[config.mk]
export PLATFORM = ihp-sg13g2
export DESIGN_NAME = pixel_gen_flat
export DESIGN_NICKNAME = d
export VERILOG_FILES = /design/src/rtl/vga_pkg.sv /design/src/rtl/pixel_gen_if.sv /design/src/rtl/box_mover.sv /design/src/rtl/pixel_gen.sv /design/src/flat_wrapper.sv
export SDC_FILE = /design/constraint.sdc
export NUM_CORES = 1
export LEC_CHECK = 0
export BUFFER_PORTS_ARGS = -buffer_cell sg13g2_buf_2
export CAP_MARGIN = 15
export CORE_MARGIN = 20
export CORE_UTILIZATION = 40
export CTS_CLUSTER_SIZE = 7
export DETAILED_ROUTE_END_ITERATION = 8
export PLACE_DENSITY = 0.61
export SLEW_MARGIN = 20
export SYNTH_ARGS = -nofsm -noshare
export SYNTH_HDL_FRONTEND = slang
export SYNTH_HIERARCHICAL = 1
export SYNTH_SLANG_ARGS = --single-unit
[constraint.sdc]
create_clock -name clk -period 6.3 [get_ports clk]
set_clock_uncertainty 0.1 [all_clocks]
set_input_delay 1.26 -clock clk [delete_from_list [all_inputs] [get_ports clk]]
set_output_delay 1.26 -clock clk [all_outputs]
set_load 0.02 [all_outputs]
[src/rtl/vga_pkg.sv]
// Shared display-pipeline types: timing defaults, pattern mode encodings,
// colour-bar table and the mode-handshake state encoding.
package vga_pkg;

    localparam int H_DISPLAY_DEF = 800;
    localparam int V_DISPLAY_DEF = 480;
    localparam int BOX_SIZE_DEF  = 32;

    typedef enum logic [1:0] {
        BARS     = 2'd0,
        CHECKER  = 2'd1,
        GRADIENT = 2'd2,
        BOX      = 2'd3
    } mode_e;

    typedef enum logic {
        HS_IDLE = 1'b0,
        HS_PEND = 1'b1
    } hs_state_e;

    typedef struct packed {
        logic [7:0] r;
        logic [7:0] g;
        logic [7:0] b;
    } rgb_t;

    // Entry 0 is the leftmost bar: white, yellow, cyan, green, magenta, red, blue, black.
    localparam logic [7:0][23:0] BAR_TABLE = {
        24'h000000, 24'h0000FF, 24'hFF0000, 24'hFF00FF,
        24'h00FF00, 24'h00FFFF, 24'hFFFF00, 24'hFFFFFF
    };

    function automatic rgb_t bar_rgb(input logic [2:0] idx);
        return rgb_t'(BAR_TABLE[idx]);
    endfunction

endpackage

[src/rtl/pixel_gen_if.sv]
// Pattern-mode request channel: valid/ready handshake carrying a 2-bit mode.
interface pixel_gen_if;

    logic [1:0] mode_req;
    logic       mode_valid;
    logic       mode_ready;

    modport master (output mode_req, output mode_valid, input mode_ready);
    modport slave  (input mode_req, input mode_valid, output mode_ready);

endinterface

[src/rtl/box_mover.sv]
// Bouncing-box position: one step per frame strobe on each axis, reflecting
// off the screen edges within the same frame.
module box_mover
    import vga_pkg::*;
#(
    parameter int HDISPLAY = H_DISPLAY_DEF,
    parameter int VDISPLAY = V_DISPLAY_DEF,
    parameter int BOX_SIZE = BOX_SIZE_DEF
) (
    input  logic        clk,
    input  logic        reset,
    input  logic        frame_strobe,
    output logic [11:0] bx,
    output logic [11:0] by
);

    localparam logic [11:0] X_MAX = 12'(HDISPLAY - BOX_SIZE);
    localparam logic [11:0] Y_MAX = 12'(VDISPLAY - BOX_SIZE);

    logic dx_pos, dy_pos;

    always_ff @(posedge clk or negedge reset) begin
        if (!reset) begin
            bx     <= '0;
            by     <= '0;
            dx_pos <= 1'b1;
            dy_pos <= 1'b1;
        end else if (frame_strobe) begin
            // At a wall the direction flips and the step is taken the other way now.
            if (dx_pos) begin
                if (bx >= X_MAX) begin
                    dx_pos <= 1'b0;
                    bx     <= bx - 12'd1;
                end else begin
                    bx <= bx + 12'd1;
                end
            end else begin
                if (bx == '0) begin
                    dx_pos <= 1'b1;
                    bx     <= bx + 12'd1;
                end else begin
                    bx <= bx - 12'd1;
                end
            end
            if (dy_pos) begin
                if (by >= Y_MAX) begin
                    dy_pos <= 1'b0;
                    by     <= by - 12'd1;
                end else begin
                    by <= by + 12'd1;
                end
            end else begin
                if (by == '0) begin
                    dy_pos <= 1'b1;
                    by     <= by + 12'd1;
                end else begin
                    by <= by - 12'd1;
                end
            end
        end
    end

endmodule

[src/rtl/pixel_gen.sv]
// Test-pattern generator: two-stage pipeline from timing-generator inputs to
// RGB, with frame-synchronous pattern mode changes and a bouncing box.
module pixel_gen
    import vga_pkg::*;
#(
    parameter int HDISPLAY = H_DISPLAY_DEF,
    parameter int VDISPLAY = V_DISPLAY_DEF,
    parameter int BOX_SIZE = BOX_SIZE_DEF
) (
    input  logic        clk,
    input  logic        reset,
    input  logic        de_in,
    input  logic        hsync_in,
    input  logic        vsync_in,
    input  logic [11:0] hpos,
    input  logic [11:0] vpos,
    pixel_gen_if.slave  mode_bus,
    output logic        de_out,
    output logic        hsync_out,
    output logic        vsync_out,
    output logic [7:0]  red,
    output logic [7:0]  green,
    output logic [7:0]  blue,
    output logic [15:0] frame_cnt
);

    localparam int BAR_W = HDISPLAY / 8;

    logic        strobe_cond, strobe_cond_q, frame_strobe;
    hs_state_e   hs_state, hs_next;
    logic        accept, apply;
    mode_e       mode, pend_mode;
    logic [11:0] bx, by;
    logic [1:0]  vld_pipe;
    logic        hs1, vs1;
    logic [11:0] h1, v1;
    logic [2:0]  bar_idx;
    logic        in_box;
    rgb_t        colour, rgb_q;

    // Edge-qualified so a stalled timing generator still yields a single strobe.
    assign strobe_cond  = (hpos == '0) && (vpos == 12'(VDISPLAY));
    assign frame_strobe = strobe_cond && !strobe_cond_q;

    always_ff @(posedge clk or negedge reset) begin
        if (!reset) hs_state <= HS_IDLE;
        else        hs_state <= hs_next;
    end

    always_comb begin
        hs_next = hs_state;
        case (hs_state)
            HS_IDLE: if (mode_bus.mode_valid) hs_next = HS_PEND;
            HS_PEND: if (frame_strobe)        hs_next = HS_IDLE;
            default:                          hs_next = HS_IDLE;
        endcase
    end

    always_comb begin
        mode_bus.mode_ready = (hs_state == HS_IDLE);
        accept              = (hs_state == HS_IDLE) && mode_bus.mode_valid;
        apply               = (hs_state == HS_PEND) && frame_strobe;
    end

    always_ff @(posedge clk or negedge reset) begin
        if (!reset) begin
            strobe_cond_q <= 1'b0;
            pend_mode     <= BARS;
            mode          <= BARS;
            frame_cnt     <= '0;
        end else begin
            strobe_cond_q <= strobe_cond;
            if (accept)       pend_mode <= mode_e'(mode_bus.mode_req);
            if (apply)        mode      <= pend_mode;
            if (frame_strobe) frame_cnt <= frame_cnt + 16'd1;
        end
    end

    box_mover #(
        .HDISPLAY (HDISPLAY),
        .VDISPLAY (VDISPLAY),
        .BOX_SIZE (BOX_SIZE)
    ) u_box (
        .clk          (clk),
        .reset        (reset),
        .frame_strobe (frame_strobe),
        .bx           (bx),
        .by           (by)
    );

    // Bar index as a count of crossed thresholds, so no divider is built.
    always_comb begin
        bar_idx = '0;
        for (int k = 1; k < 8; k++)
            if (h1 >= 12'(k * BAR_W)) bar_idx = 3'(k);
    end

    assign in_box = ({1'b0, h1} >= {1'b0, bx}) && ({1'b0, h1} < ({1'b0, bx} + 13'(BOX_SIZE))) &&
                    ({1'b0, v1} >= {1'b0, by}) && ({1'b0, v1} < ({1'b0, by} + 13'(BOX_SIZE)));

    always_comb begin
        colour = '0;
        case (mode)
            BARS:     colour = bar_rgb(bar_idx);
            CHECKER:  colour = (h1[5] ^ v1[5]) ? 24'hFFFFFF : 24'h000000;
            GRADIENT: colour = {h1[9:2], v1[8:1], 8'h80};
            BOX:      colour = in_box ? 24'hFFFFFF : 24'h000000;
            default:  colour = '0;
        endcase
    end

    always_ff @(posedge clk or negedge reset) begin
        if (!reset) begin
            vld_pipe  <= '0;
            hs1       <= 1'b1;
            vs1       <= 1'b1;
            h1        <= '0;
            v1        <= '0;
            hsync_out <= 1'b1;
            vsync_out <= 1'b1;
            rgb_q     <= '0;
        end else begin
            vld_pipe  <= {vld_pipe[0], de_in};
            hs1       <= hsync_in;
            vs1       <= vsync_in;
            h1        <= hpos;
            v1        <= vpos;
            hsync_out <= hs1;
            vsync_out <= vs1;
            rgb_q     <= vld_pipe[0] ? colour : '0;
        end
    end

    assign de_out = vld_pipe[1];
    assign red    = rgb_q.r;
    assign green  = rgb_q.g;
    assign blue   = rgb_q.b;

endmodule

[src/flat_wrapper.sv]
// flat-port wrapper written by rule: the top's interface ports become plain ports
module pixel_gen_flat import vga_pkg::*;
#(
    parameter int HDISPLAY = H_DISPLAY_DEF,
    parameter int VDISPLAY = V_DISPLAY_DEF,
    parameter int BOX_SIZE = BOX_SIZE_DEF
)
  (clk, reset, de_in, hsync_in, vsync_in, hpos, vpos, de_out, hsync_out, vsync_out, red, green, blue, frame_cnt, mode_bus_mode_req, mode_bus_mode_valid, mode_bus_mode_ready);
  pixel_gen_if mode_bus_i ();
  input  logic clk;
  input  logic reset;
  input  logic de_in;
  input  logic hsync_in;
  input  logic vsync_in;
  input  logic [11:0] hpos;
  input  logic [11:0] vpos;
  output logic de_out;
  output logic hsync_out;
  output logic vsync_out;
  output logic [7:0] red;
  output logic [7:0] green;
  output logic [7:0] blue;
  output logic [15:0] frame_cnt;
  input wire logic [$bits(mode_bus_i.mode_req)-1:0] mode_bus_mode_req;
  input wire logic [$bits(mode_bus_i.mode_valid)-1:0] mode_bus_mode_valid;
  output wire logic [$bits(mode_bus_i.mode_ready)-1:0] mode_bus_mode_ready;
  assign mode_bus_i.mode_req = mode_bus_mode_req;
  assign mode_bus_i.mode_valid = mode_bus_mode_valid;
  assign mode_bus_mode_ready = mode_bus_i.mode_ready;
  pixel_gen #(.HDISPLAY(HDISPLAY), .VDISPLAY(VDISPLAY), .BOX_SIZE(BOX_SIZE)) u_core (.clk(clk), .reset(reset), .de_in(de_in), .hsync_in(hsync_in), .vsync_in(vsync_in), .hpos(hpos), .vpos(vpos), .mode_bus(mode_bus_i), .de_out(de_out), .hsync_out(hsync_out), .vsync_out(vsync_out), .red(red), .green(green), .blue(blue), .frame_cnt(frame_cnt));
endmodule
Word-level counts from Yosys, hierarchy flattened
Memory sizes are Yosys's and may differ from the RTL's.
Index checks and enable logic that the tools add are counted.
Widths: inputs -> output; s select.
{"block": "op_classes", "add_sub_neg": 7, "n_lt_le_gt_ge": 14, "n_eq_ne": 4, "mux": 27, "n_bitwise": 2, "n_reduce_logical": 12}
{"op": "$mux 24", "count": 4}
{"op": "$pmux 24 s4", "count": 1}
{"op": "$mux 12", "count": 6}
{"op": "$ge 12x9->1 const B", "count": 4}
{"op": "$ge 12x10->1 const B", "count": 3}
{"op": "$logic_not 12->1", "count": 3}
{"op": "$add 12x6->13 const B", "count": 2}
{"op": "$lt 12x13->1", "count": 2}
{"op": "$add 12x1->12 const B", "count": 2}
{"op": "$ge 12x12->1", "count": 2}
{"op": "$sub 12x1->12 const B", "count": 2}
{"op": "$mux 3", "count": 6}
{"op": "$add 16x1->16 const B", "count": 1}
{"op": "$eq 12x9->1 const B", "count": 1}
{"op": "$ge 12x7->1 const B", "count": 1}
{"op": "$ge 12x8->1 const B", "count": 1}
{"op": "$mux 1", "count": 9}
{"op": "$logic_and 1x1->1", "count": 7}
{"op": "$eq 2x2->1 const B", "count": 2}
{"op": "$lt 3x4->1 const B", "count": 1}
{"op": "$eq 2x1->1 const B", "count": 1}
{"op": "$logic_not 2->1", "count": 1}
{"op": "$pmux 1 s2", "count": 1}
{"op": "$logic_not 1->1", "count": 1}
{"op": "2 further kinds", "count": 2}
{"block": "totals", "ff_bits": 102, "mem_bits_ro": 192, "elab_cells": 86, "n_memories": 1}
{"name": "(name not given)", "depth": 8, "width": 24, "rd": 1, "rd_clocked_by_memory_dff": 0, "wr": 0, "line_no": "vga_pkg.sv:34", "source": "return rgb_t'(BAR_TABLE[idx]);"}

Longest topological paths before layout
{"block": "logic_depth", "word_depth": 12, "ltp_mapped": 10, "mapped_depth_nobuf": 8}

Hierarchy
The synthesis kept the hierarchy.
{"module": "pixel_gen", "n_inst": 1, "cells_per_inst": 397, "area_each_um2": 6591.5}
{"module": "box_mover", "n_inst": 1, "cells_per_inst": 206, "area_each_um2": 3142.4}

Least setup slack after synthesis
No wires, ideal clock.
{"block": "synth_timing", "path_kind": "input port to flip-flop", "start": "in vpos[5]", "end": "reg u_core.u_box.by[10]", "setup_time_ns": 0.123, "t_arrival_ns": 2.648, "required_time_ns": 6.077, "setup_slack_ns": 3.429, "stages": 9, "cell_sequence": "nor2b_2 > nand4_1 > nor4_2 > buf_1 > nor2b_1 > nand4_1 > nand2b_2 > nor2_1 > mux2_1"}
{"block": "synth_between", "elab_chain_len": 3}
{"item": "start: declaration", "line_no": "flat_wrapper.sv:16", "source": "input logic [11:0] vpos;"}
{"item": "$eq 12x9->1", "line_no": "pixel_gen.sv:42", "source": "assign strobe_cond = (hpos == '0) && (vpos == 12'(VDISPLAY));"}
{"item": "$logic_and 1x1->1", "line_no": "pixel_gen.sv:42"}
{"item": "$logic_and 1x1->1", "line_no": "pixel_gen.sv:43", "source": "assign frame_strobe = strobe_cond && !strobe_cond_q;"}
{"item": "net u_core.frame_strobe", "line_no": "pixel_gen.sv:29", "source": "logic strobe_cond, strobe_cond_q, frame_strobe;"}
{"item": "end signal: assignment", "line_no": "box_mover.sv:50", "source": "by <= by + 12'd1;"}
{"item": "end signal: assignment", "line_no": "box_mover.sv:55", "source": "by <= by + 12'd1;"}
{"item": "end signal: assignment", "line_no": "box_mover.sv:57", "source": "by <= by - 12'd1;"}
{"item": "end: declaration", "line_no": "box_mover.sv:14", "source": "output logic [11:0] by"}
The timed path passes the listed nets, and every way through them passes these cells.
A chain may end at the register's enable or synchronous reset.

Worst setup path in the final report
{"block": "layout_timing", "start": "in vpos[3]", "end": "reg u_core.frame_cnt[13]"}
{"block": "layout_between", "elab_chain_len": 3}
{"item": "$eq 12x9->1", "line_no": "pixel_gen.sv:42"}
{"item": "$logic_and 1x1->1", "line_no": "pixel_gen.sv:42"}
{"item": "$logic_and 1x1->1", "line_no": "pixel_gen.sv:43"}
{"item": "net u_core.frame_strobe", "line_no": "pixel_gen.sv:29"}
{"item": "end signal: assignment", "line_no": "pixel_gen.sv:75", "source": "if (frame_strobe) frame_cnt <= frame_cnt + 16'd1;"}
{"item": "end: declaration", "line_no": "pixel_gen.sv:24", "source": "output logic [15:0] frame_cnt"}
The timed path passes the listed nets, and every way through them passes these cells.

==> impl_metrics.py <==
metrics = {
    "worst_setup_path": {
        "cp_cell_sequence": "buf_2 > nor4_1 > nand2_1 > nor4_2 > and3_1 > nand4_1 > nor3_1 > xnor2_1",
        "max_stage_delay_ns": 0.45,
        "required_ns": 6.36,
        "crit_buf_inv": 1,
        "cpMaxStageDelayCell": "nand4_1",
        "critPathArrivalTime_ns": 3.20,
        "critPathCaptureType": "register",
        "reg2reg_depth": 9,
        "worst-path-max-fanout": 8,
        "worst_setup_path_start_kind": "input pin",
        "r2r-start": "u_core/u_box/bx[7]",
        "critPathTopFamily": "simple AND/OR/NAND/NOR gates",
        "reg2reg_to": "u_core/blue[6]",
        "r2r_slack_ns": 4.46,
        "crit_type": "in -> reg",
    },
    "floorplan": {
        "core_um2": 23510,
        "n_tap_cell": 0,
        "initial_utilization": 0.4140,
        "pin_count": 76,
        "row_count": 40,
        "fp.dieW_um": 196,
        "die_y_um": 196,
        "die-area_um2": 38420,
    },
    "clocking": {
        "clock_sinks": 96,
        "clk_latency_ns": 0.30,
        "cts_resized": 0,
        "post_cts.repair.setup_buffers": 0,
        "htreeDepth": 4,
        "hold_buffers": 0,
        "cts_made_buffers": 17,
        "clock-root-buffer": "buf_8",
        "cts_buffer_depth": 2,
        "tritoncts": "built",
        "cts.clk_slew.worst_paths_ns": 0.03,
    },
    "power": {
        "cellPowerDensity_nw_per_um2": 127.5,
        "vdd_drop_max_mv": 2.087,
        "p_leak_nw": 825.8,
        "finalPower_w": 0.001436,
    },
    "synthesis": {
        "yosysWarnings": 5,
        "yosysTopAreaCell": "dfrbpq_1",
        "synthesis.nets": 635,
        "synth.distinct_cells": 34,
        "synth_cells": 603,
        "syn_area_per_cell_um2": 16.14,
        "syn_area_um2": 9734,
        "synthFlopType": "dfrbpq_1",
        "ys_top_cells_by_area": "dfrbpq_1, a21oi_1, o21ai_1",
        "synth-seq-cells": 96,
        "synth.yosys.seq_area_share": 0.4831,
        "synth_top_area_frac": 0.4831,
    },
    "global_routing": {
        "groute.usage.overall": 0.06889,
        "antenna_found_initial": 0,
        "grt_max_degree": 17,
        "grt_pass1_wl_mm": 30.90,
        "grt_pass1_vias": 4687,
        "grt.overflow.total": 0,
    },
    "timing": {
        "drv_slew": 0,
        "setup_violations": 0,
        "relSlewSlack": 0.8064,
        "setup_tns_ns": 0,
        "drv_fanout": 1,
        "fin_crit_sh": 0.4982,
        "setup_ws_ns": 3.162,
        "whs_ns": 0.09194,
        "period_minus_slack_ns": 3.138,
        "fmax_mhz": 318.6,
        "rsz0062_at_grt": "no",
        "hold_violations": 0,
        "worst_slew_pin_slew_ns": 0.4855,
    },
    "routing": {
        "routedWlPerCell_um": 26.91,
        "drtAntennaViolNets": 0,
        "dr_wl_metal4_um": 731,
        "drt_iter0_drc": 316,
        "wl_mm": 19.37,
        "metal3_length_mm": 8.183,
        "via_per_inst": 6.442,
        "drc": 0,
        "firstDrtPassIters": 4,
        "vias": 4638,
        "drt-metal2-wl_mm": 10.44,
    },
    "min_path": {
        "min_to": "u_core/vsync_out",
        "hold-path-cell-count": 0,
        "hold_start": "u_core/vs1",
        "hold_path_class": "reg -> reg",
    },
    "layout": {
        "n_antenna_cell": 0,
        "fill_cells": 1399,
        "design.final.nets": 754,
        "drive_gt1_frac": 0.1431,
        "areaGrowthSynthToFinish_pct": 15.75,
    },
    "placed_design": {
        "gp_congestion": 0.5146,
        "io_buffers": 75,
        "pre_cts_slack_ns": 2.826,
        "hpwl_mm": 15.44,
    },
    "outcome": {
        "violations": "fanout limit",
        "status": "finished, violations left",
    },
    "run": {
        "maxCapViolations": 0,
    },
}
-- worst max-delay path by stage --
| stage | startpoint | endpoint | depth (start not counted) |
|---|---|---|---|
| 2_1_floorplan | vpos[5] | u_core/u_box/by[10] | 9 |
| 3_3_place_gp | vpos[2] | u_core/frame_cnt[15] | 8 |
| 3_5_place_dp | vpos[3] | u_core/frame_cnt[13] | 8 |
| 4_1_cts | vpos[3] | u_core/frame_cnt[13] | 8 |
| 5_1_grt | vpos[3] | u_core/frame_cnt[13] | 8 |
| 6_report | vpos[3] | u_core/frame_cnt[13] | 8 |
-- synth_stat cells (18+ instances only) --
master	number
nor2b_1	39
buf_1	19
nor3_1	24
nand3_1	22
a21oi_1	56
o21ai_1	54
nand2_1	28
a221oi_1	18
dfrbpq_1	96
nand2b_1	23
inv_1	36
nor2_1	41
mux2_1	19
-- cell families (layout without fill, tap and decap cells) --
group,count (synthesis),count (layout),synth area share
DFF,96,96,0.4831
muxes,19,19,0.03542
and+or+nand+nor,254,254,0.2483
xor gates and xnor gates,21,21,0.03132
AOI/OAI and AO/OA,145,145,0.1498
buffers and inverters,68,185,0.05201
-- flip-flops by register name, summed over array words and instances (netlist names), 2 cells and up --
signal	cells
u_core/u_box/bx	12
u_core/red	8
u_core/mode	2
u_core/frame_cnt	16
u_core/pend_mode	2
u_core/v1	12
u_core/u_box/by	12
u_core/h1	12
u_core/blue	2
u_core/green	8
u_core/vld_pipe	2
-- metrics by stage --
| stage | instances | util | area, µm² |
|---|---|---|---|
| 5_1_grt | 720 | 0.4792 | 11270 |
| 6_report | 720 | 0.4792 | 11270 |
| 2_1_floorplan | 603 | - | 9734 |
| 3_3_place_gp | 703 | 0.4473 | 10520 |
| 4_1_cts | 720 | 0.4792 | 11270 |
| 3_5_place_dp | 703 | 0.4473 | 10520 |
-- layout by cell type, fill, tap and decap left out --
cell type | synthesis | layout
dfrbpq_1 | 96 | 96
buf_2 | 8 | 75
buf_1 | 19 | 57
a21oi_1 | 56 | 56
o21ai_1 | 54 | 54
nor2_1 | 41 | 41
nor2b_1 | 39 | 39
inv_1 | 36 | 36
nand2_1 | 28 | 28
nor3_1 | 24 | 24
nand2b_1 | 23 | 23
nand3_1 | 22 | 22
mux2_1 | 19 | 19
a221oi_1 | 18 | 18
buf_16 | 0 | 16
nand4_1 | 13 | 13
nor4_1 | 13 | 13
xnor2_1 | 11 | 11
xor2_1 | 10 | 10
a22oi_1 | 9 | 9
and2_1 | 9 | 9
or2_1 | 8 | 8
a21o_1 | 8 | 8
or3_1 | 7 | 7
nand3b_1 | 5 | 5
nor4_2 | 5 | 5
and4_1 | 4 | 4
or4_1 | 4 | 4
and3_1 | 3 | 3
nor2b_2 | 2 | 2
and4_2 | 2 | 2
buf_8 | 3 | 1
nand2b_2 | 1 | 1
nor2_2 | 1 | 1
-- per-layer routing --
metal,GRT usage,part of all wire
Metal2,0.1790,0.54
Metal3,0.1044,0.42
Metal4,0.0008030,0.038
Metal5,0,0.00077
-- power by group --
group / internal [W] / switching, W / total [W]
sequential: 0.000825 / 0.00000762 / 0.000833
clock: 0.000380 / 0.000173 / 0.000554
combinational: 0.0000203 / 0.0000289 / 0.0000493
total: 0.00123 / 0.000210 / 0.00144
-- layout make-up --
cell class,count,area [µm²],share of cell area
clock buffers,17,749.3,0.06651
inverters,36,196.0,0.01739
multi-input cells,439,4525,0.4016
flip-flops and latches,96,4703,0.4174
repair buffers,132,1094,0.09710
Note: power is estimated with default switching activity, not from simulation.
